$ cat src/rtl/mod_mult_pair_acc.sv
`default_nettype none
// +----------------------------------------------------------------------------+
// | mod_mult_pair_acc: pipelined x*y with pairwise product summation           |
// | Rev 1.0 - initial release                                                  |
// +----------------------------------------------------------------------------+
module mod_mult_pair_acc #(
  parameter int         MOD_W    = 33,
  parameter int         OP_W     = 2*MOD_W+1,
  parameter int         IN_PIPE  = 1,
  parameter int         SIDE_W   = 0,
  parameter logic [1:0] RST_SIDE = 2'b00
) (
  input  logic                                clk,
  input  logic                                rst,
  input  logic [MOD_W-1:0]                    in_x,
  input  logic [MOD_W-1:0]                    in_y,
  input  logic                                in_last,
  input  logic                                in_avail,
  input  logic [((SIDE_W > 0) ? SIDE_W : 1)-1:0] in_side,
  output logic [OP_W-1:0]                     z,
  output logic                                out_single,
  output logic                                out_avail,
  output logic [((SIDE_W > 0) ? SIDE_W : 1)-1:0] out_side
);

  localparam int              SW           = (SIDE_W > 0) ? SIDE_W : 1;
  localparam int              PW           = 2*MOD_W;
  localparam bit              SIDE_HAS_RST = RST_SIDE[0] | RST_SIDE[1];
  localparam logic [SW-1:0]   SIDE_RST_VAL = RST_SIDE[0] ? {SW{1'b0}} : {SW{1'b1}};

  typedef enum logic [0:0] {
    EMPTY = 1'b0,
    HALF  = 1'b1
  } state_t;

  if (OP_W != 2*MOD_W+1) begin : g_bad_op_w
    $fatal(1, "mod_mult_pair_acc: OP_W must equal 2*MOD_W+1");
  end

  // Operands as seen by the multiplier stage
  logic [MOD_W-1:0] a_x;
  logic [MOD_W-1:0] a_y;
  logic             a_last;
  logic             a_avail;
  logic [SW-1:0]    a_side;

  if (IN_PIPE == 1) begin : g_in_pipe
    logic [MOD_W-1:0] s0_x_d, s0_x_q;
    logic [MOD_W-1:0] s0_y_d, s0_y_q;
    logic             s0_last_d, s0_last_q;
    logic             s0_avail_d, s0_avail_q;
    logic [SW-1:0]    s0_side_d, s0_side_q;

    always_comb begin
      s0_x_d     = in_x;
      s0_y_d     = in_y;
      s0_last_d  = in_last;
      s0_avail_d = in_avail;
      s0_side_d  = in_side;
    end

    always_ff @(posedge clk or posedge rst) begin
      if (rst) begin
        s0_x_q     <= '0;
        s0_y_q     <= '0;
        s0_last_q  <= 1'b0;
        s0_avail_q <= 1'b0;
      end else begin
        s0_x_q     <= s0_x_d;
        s0_y_q     <= s0_y_d;
        s0_last_q  <= s0_last_d;
        s0_avail_q <= s0_avail_d;
      end
    end

    if (SIDE_HAS_RST) begin : g_s0_side_rst
      always_ff @(posedge clk or posedge rst) begin
        if (rst) s0_side_q <= SIDE_RST_VAL;
        else     s0_side_q <= s0_side_d;
      end
    end else begin : g_s0_side_norst
      always_ff @(posedge clk) begin
        s0_side_q <= s0_side_d;
      end
    end

    assign a_x     = s0_x_q;
    assign a_y     = s0_y_q;
    assign a_last  = s0_last_q;
    assign a_avail = s0_avail_q;
    assign a_side  = s0_side_q;
  end else begin : g_no_in_pipe
    assign a_x     = in_x;
    assign a_y     = in_y;
    assign a_last  = in_last;
    assign a_avail = in_avail;
    assign a_side  = in_side;
  end

  logic [PW-1:0]   prod_d, prod_q;
  logic            s1_last_d, s1_last_q;
  logic            s1_avail_d, s1_avail_q;
  logic [SW-1:0]   s1_side_d, s1_side_q;

  state_t          state_d, state_q;
  logic [PW-1:0]   acc_d, acc_q;
  logic [OP_W-1:0] z_d, z_q;
  logic            out_single_d, out_single_q;
  logic            out_avail_d, out_avail_q;
  logic [SW-1:0]   out_side_d, out_side_q;

  always_comb begin
    prod_d     = PW'(a_x) * PW'(a_y);
    s1_last_d  = a_last;
    s1_avail_d = a_avail;
    s1_side_d  = a_side;
  end

  // Pair accumulator: first product of a pair is parked, second one emits the sum
  always_comb begin
    state_d      = state_q;
    acc_d        = acc_q;
    z_d          = z_q;
    out_single_d = out_single_q;
    out_avail_d  = 1'b0;
    out_side_d   = out_side_q;
    if (s1_avail_q) begin
      case (state_q)
        EMPTY: begin
          if (s1_last_q) begin
            z_d          = {1'b0, prod_q};
            out_single_d = 1'b1;
            out_avail_d  = 1'b1;
            out_side_d   = s1_side_q;
          end else begin
            acc_d   = prod_q;
            state_d = HALF;
          end
        end
        HALF: begin
          z_d          = {1'b0, acc_q} + {1'b0, prod_q};
          out_single_d = 1'b0;
          out_avail_d  = 1'b1;
          out_side_d   = s1_side_q;
          state_d      = EMPTY;
        end
        default: state_d = EMPTY;
      endcase
    end
  end

  always_ff @(posedge clk or posedge rst) begin
    if (rst) begin
      prod_q       <= '0;
      s1_last_q    <= 1'b0;
      s1_avail_q   <= 1'b0;
      state_q      <= EMPTY;
      acc_q        <= '0;
      z_q          <= '0;
      out_single_q <= 1'b0;
      out_avail_q  <= 1'b0;
    end else begin
      prod_q       <= prod_d;
      s1_last_q    <= s1_last_d;
      s1_avail_q   <= s1_avail_d;
      state_q      <= state_d;
      acc_q        <= acc_d;
      z_q          <= z_d;
      out_single_q <= out_single_d;
      out_avail_q  <= out_avail_d;
    end
  end

  if (SIDE_HAS_RST) begin : g_side_rst
    always_ff @(posedge clk or posedge rst) begin
      if (rst) begin
        s1_side_q  <= SIDE_RST_VAL;
        out_side_q <= SIDE_RST_VAL;
      end else begin
        s1_side_q  <= s1_side_d;
        out_side_q <= out_side_d;
      end
    end
  end else begin : g_side_norst
    always_ff @(posedge clk) begin
      s1_side_q  <= s1_side_d;
      out_side_q <= out_side_d;
    end
  end

  assign z          = z_q;
  assign out_single = out_single_q;
  assign out_avail  = out_avail_q;
  assign out_side   = out_side_q;

endmodule
`default_nettype wire

$ cat config.mk
export PLATFORM = asap7
export DESIGN_NAME = mod_mult_pair_acc
export DESIGN_NICKNAME = d
export VERILOG_FILES = /design/src/rtl/mod_mult_pair_acc.sv
export SDC_FILE = /design/constraint.sdc
export NUM_CORES = 2
export LEC_CHECK = 0
export BUFFER_PORTS_ARGS = -buffer_cell BUFx2_ASAP7_75t_R
export CORE_MARGIN = 1.5
export CORE_UTILIZATION = 60
export CORNER = TC
export CTS_CLUSTER_DIAMETER = 15
export DETAILED_ROUTE_END_ITERATION = 16
export HOLD_SLACK_MARGIN = 12.0
export PLACE_DENSITY = 0.88
export SETUP_SLACK_MARGIN = 30.0
export SLEW_MARGIN = 5
export SYNTH_ARGS = -nofsm -noshare
export SYNTH_HDL_FRONTEND = slang
export SYNTH_SLANG_ARGS = --single-unit
$ cat constraint.sdc
# times in ps, capacitances in fF
create_clock -name clk -period 2320 [get_ports clk]
set_input_delay 232 -clock clk [delete_from_list [all_inputs] [get_ports clk]]
set_output_delay 232 -clock clk [all_outputs]
set_load 2 [all_outputs]
==> flow_results.xml <==
<?xml version="1.0" encoding="UTF-8"?>
<metrics>
  <group name="min_path">
    <metric name="min_to" unit="">s1_side_q$_DFF_P_</metric>
    <metric name="hold_path_startpoint" unit="">a_side$_DFF_P_</metric>
    <metric name="worstHoldPathType" unit="">register to register</metric>
    <metric name="number_of_instances_on_the_worst_hold_path" unit="">1</metric>
  </group>
  <group name="global_routing">
    <metric name="grt_first_pass_wirelength" unit="mm">23.7</metric>
    <metric name="number_of_global_route_vias_before_repair" unit="">48030</metric>
    <metric name="grt_util_all_layers" unit="%">12.5</metric>
    <metric name="grt_overflow" unit="">0</metric>
    <metric name="grt_max_degree" unit="">85</metric>
  </group>
  <group name="floorplanning">
    <metric name="die-width" unit="um">37.8</metric>
    <metric name="core_area" unit="sq mm">0.00120</metric>
    <metric name="die_area" unit="sq mm">0.00143</metric>
    <metric name="initial_core_util" unit="%">60.4</metric>
    <metric name="io_pins" unit="">141</metric>
    <metric name="die_h" unit="um">37.8</metric>
    <metric name="placementRows" unit="">128</metric>
  </group>
  <group name="drt">
    <metric name="m4_length" unit="mm">2.61</metric>
    <metric name="wire_per_inst" unit="um">2.07</metric>
    <metric name="drt.antenna.violating_nets" unit="">0</metric>
    <metric name="drc_violation_count_after_routing" unit="">0</metric>
    <metric name="via_count" unit="">48003</metric>
    <metric name="m3RoutedLength" unit="mm">7.42</metric>
    <metric name="drt-total-wl" unit="mm">14.4</metric>
    <metric name="vias_per_cell" unit="">6.90</metric>
    <metric name="drt-pass1-iter-count" unit="">5</metric>
    <metric name="initialDrtViolationCount" unit="">1237</metric>
    <metric name="topRoutingLayerUsed" unit="">M6</metric>
    <metric name="m2Wirelength" unit="mm">4.07</metric>
  </group>
  <group name="finish">
    <metric name="antenna_cells" unit="">0</metric>
    <metric name="design.final.nets" unit="">7639</metric>
    <metric name="area_delta_synth_final" unit="%">2.95</metric>
    <metric name="post_route_cells_drive_above_1_share" unit="%">23.6</metric>
    <metric name="total_area_of_multi_input_combinational_cells" unit="sq um">516</metric>
    <metric name="nFillCells" unit="">5365</metric>
    <metric name="area.sequential" unit="sq um">104</metric>
  </group>
  <group name="clock_network">
    <metric name="clk_latency_worst_skew_pair" unit="ps">103</metric>
    <metric name="clk_transition_reported_paths" unit="ps">17</metric>
    <metric name="post_cts_repair_resize_count" unit="">0</metric>
    <metric name="clock_sinks" unit="">275</metric>
    <metric name="hold_buffers_post_cts" unit="">0</metric>
    <metric name="cts_htree_levels" unit="">1</metric>
    <metric name="postcts_setup_bufs" unit="">0</metric>
    <metric name="buffer_depth_of_the_longest_clock_path" unit="">3</metric>
    <metric name="tritoncts" unit="">done</metric>
    <metric name="cts.root.buffer_cell" unit="">BUFx8_ASAP7_75t_R</metric>
    <metric name="cts-buffers-inserted" unit="">19</metric>
  </group>
  <group name="timing">
    <metric name="setup-violations-final" unit="">0</metric>
    <metric name="worst-slew-pin-transition" unit="ps">240</metric>
    <metric name="final_total_negative_setup_slack" unit="ps">0</metric>
    <metric name="final_max_slew_viol_count" unit="">0</metric>
    <metric name="hold_violations" unit="">0</metric>
    <metric name="grt_setup_unrepaired" unit="">no</metric>
    <metric name="max_slew_margin" unit="%">25.2</metric>
    <metric name="period_utilization_post_route" unit="%">50.8</metric>
    <metric name="max_freq" unit="MHz">848</metric>
    <metric name="clock-skew-final" unit="ps">16.4</metric>
    <metric name="period_needed" unit="ps">1179</metric>
  </group>
  <group name="logic_synthesis">
    <metric name="synth.yosys.seq_area_share" unit="%">14.3</metric>
    <metric name="post-synth-top-count-cell" unit="">INVx1_ASAP7_75t_R</metric>
    <metric name="synthDistinctLibCells" unit="">40</metric>
    <metric name="yosysWarnings" unit="">1</metric>
    <metric name="synth.top_cells.by_count" unit="">INVx1_ASAP7_75t_R (1840), NOR2x1_ASAP7_75t_R (1134), FAx1_ASAP7_75t_R (941)</metric>
    <metric name="count_of_mapped_cells_out_of_synthesis" unit="">6465</metric>
    <metric name="synth.top_cells.by_area" unit="">FAx1_ASAP7_75t_R (26%), DFFASRHQNx1_ASAP7_75t_R (14%), NOR2x1_ASAP7_75t_R (14%)</metric>
    <metric name="synth_top_area_cell" unit="">FAx1_ASAP7_75t_R</metric>
    <metric name="synth_largest_type_area_fraction" unit="%">26.5</metric>
    <metric name="synth-main-ff-cell" unit="">DFFASRHQNx1_ASAP7_75t_R</metric>
    <metric name="yosys_register_bits" unit="">275</metric>
    <metric name="postSynthAreaPerCell" unit="sq um">0.112</metric>
    <metric name="synthesis.area" unit="sq um">725</metric>
    <metric name="async_reset_ff_share" unit="%">98.9</metric>
  </group>
  <group name="setup_path">
    <metric name="cp-start-kind" unit="">register</metric>
    <metric name="path_common_cell" unit="">FAx1_ASAP7_75t_R</metric>
    <metric name="cp.arrival" unit="ps">1252</metric>
    <metric name="timing.critical_path.slowest_stage_cell" unit="">FAx1_ASAP7_75t_R</metric>
    <metric name="critical_path.max_fanout" unit="">35</metric>
    <metric name="timing.reg2reg.worst_path_depth" unit="">26</metric>
    <metric name="r2r_slack" unit="ps">1141</metric>
    <metric name="critical_path.reg2reg.startpoint" unit="">a_y[9]$_DFF_PP0_</metric>
    <metric name="critPathCaptureType" unit="">register</metric>
    <metric name="critPathKind" unit="">register to register</metric>
    <metric name="crit_path_max_incr_delay" unit="ps">130</metric>
    <metric name="timing.critical_path.from" unit="">a_y[9]$_DFF_PP0_</metric>
    <metric name="timing.rr.end" unit="">prod_q[55]$_DFF_PP0_</metric>
    <metric name="required" unit="ps">2392</metric>
  </group>
  <group name="placed_design">
    <metric name="port_buffers" unit="">140</metric>
    <metric name="gp_congestion" unit="">0.622</metric>
    <metric name="place.detailed.hpwl" unit="mm">11.7</metric>
  </group>
  <group name="run">
    <metric name="timing.max_cap.violations" unit="">0</metric>
  </group>
  <group name="status">
    <metric name="outcome" unit="">finished clean</metric>
  </group>
</metrics>
-- cell usage in the layout, fill, tap and decap left out, types with 141 or more instances in the layout --
master,n
INVx1_ASAP7_75t_R,1838
NOR2x1_ASAP7_75t_R,1134
FAx1_ASAP7_75t_R,941
AND2x2_ASAP7_75t_R,300
XNOR2x2_ASAP7_75t_R,279
DFFASRHQNx1_ASAP7_75t_R,272
TIEHIx1_ASAP7_75t_R,272
XOR2x2_ASAP7_75t_R,221
OR2x2_ASAP7_75t_R,190
MAJx2_ASAP7_75t_R,157
AO21x1_ASAP7_75t_R,144
BUFx2_ASAP7_75t_R,141
-- critical path, delay by kind of cell, from the launching register on --
family	cells	cell delay [ps]
AOI/OAI and AO/OA	2	52
DFF	1	55
and+or+nand+nor	7	212
adders and majority gates	8	496
xor gates and xnor gates	2	105
buffers and inverters	7	191
-- kinds of logic after synthesis --
kind of cell	after synthesis	share of synthesized area (%)
buffers and inverters	2184	14.6
other	1	0.00603
adders and majority gates	1098	29.3
DFF	275	14.3
AOI/OAI and AO/OA	493	7.37
xor gates and xnor gates	505	11.2
and+or+nand+nor	1909	23.2
-- layout make-up --
type	count	area share, %
tap	321	1.25
tie	272	1.59
multi-input combinational	4005	69.0
inverter	1840	10.8
clock inverter	9	0.277
sequential	275	13.9
timing repair buffer	214	2.24
clock buffer	24	0.873
-- registers in the layout, summed over array words and instances (netlist names), 33 cells and up --
register / count
a_y: 33
a_x: 33
z: 67
prod_q: 66
acc_q: 66
-- layer usage --
layer | GRT usage, % | vias to the layer above
M7 | 0 | -
M2 | 28.6 | 27030
M6 | 0 | 0
M5 | 1.59 | 8
M4 | 4.02 | 308
M1 | - | 16352
M3 | 26.5 | 4305
-- per-stage QoR --
step | hold WS (ps) | util [%] | cell area (sq um) | instances | setup slack, ps
after global placement | 42.9 | 61.5 | 738 | 6927 | 1200
final | 46.3 | 62.2 | 747 | 6960 | 1141
after CTS | 46.4 | 62.2 | 747 | 6960 | 1167
after floorplan | 42.4 | - | 737 | 6736 | 1208
after detailed placement | 44.0 | 61.5 | 738 | 6927 | 1179
after global routing | 50.3 | 62.2 | 747 | 6960 | 1087
-- worst max path at each step --
stage                            to  depth (start not counted)
2_1_floorplan  prod_q[58]$_DFF_PP0_                         30
3_3_place_gp   prod_q[58]$_DFF_PP0_                         24
3_5_place_dp   prod_q[55]$_DFF_PP0_                         27
4_1_cts        prod_q[55]$_DFF_PP0_                         26
5_1_grt        prod_q[55]$_DFF_PP0_                         26
6_report       prod_q[55]$_DFF_PP0_                         26
Power is not shown: default switching activity piles up to over one toggle a cycle in this logic, so the estimate is an artifact.
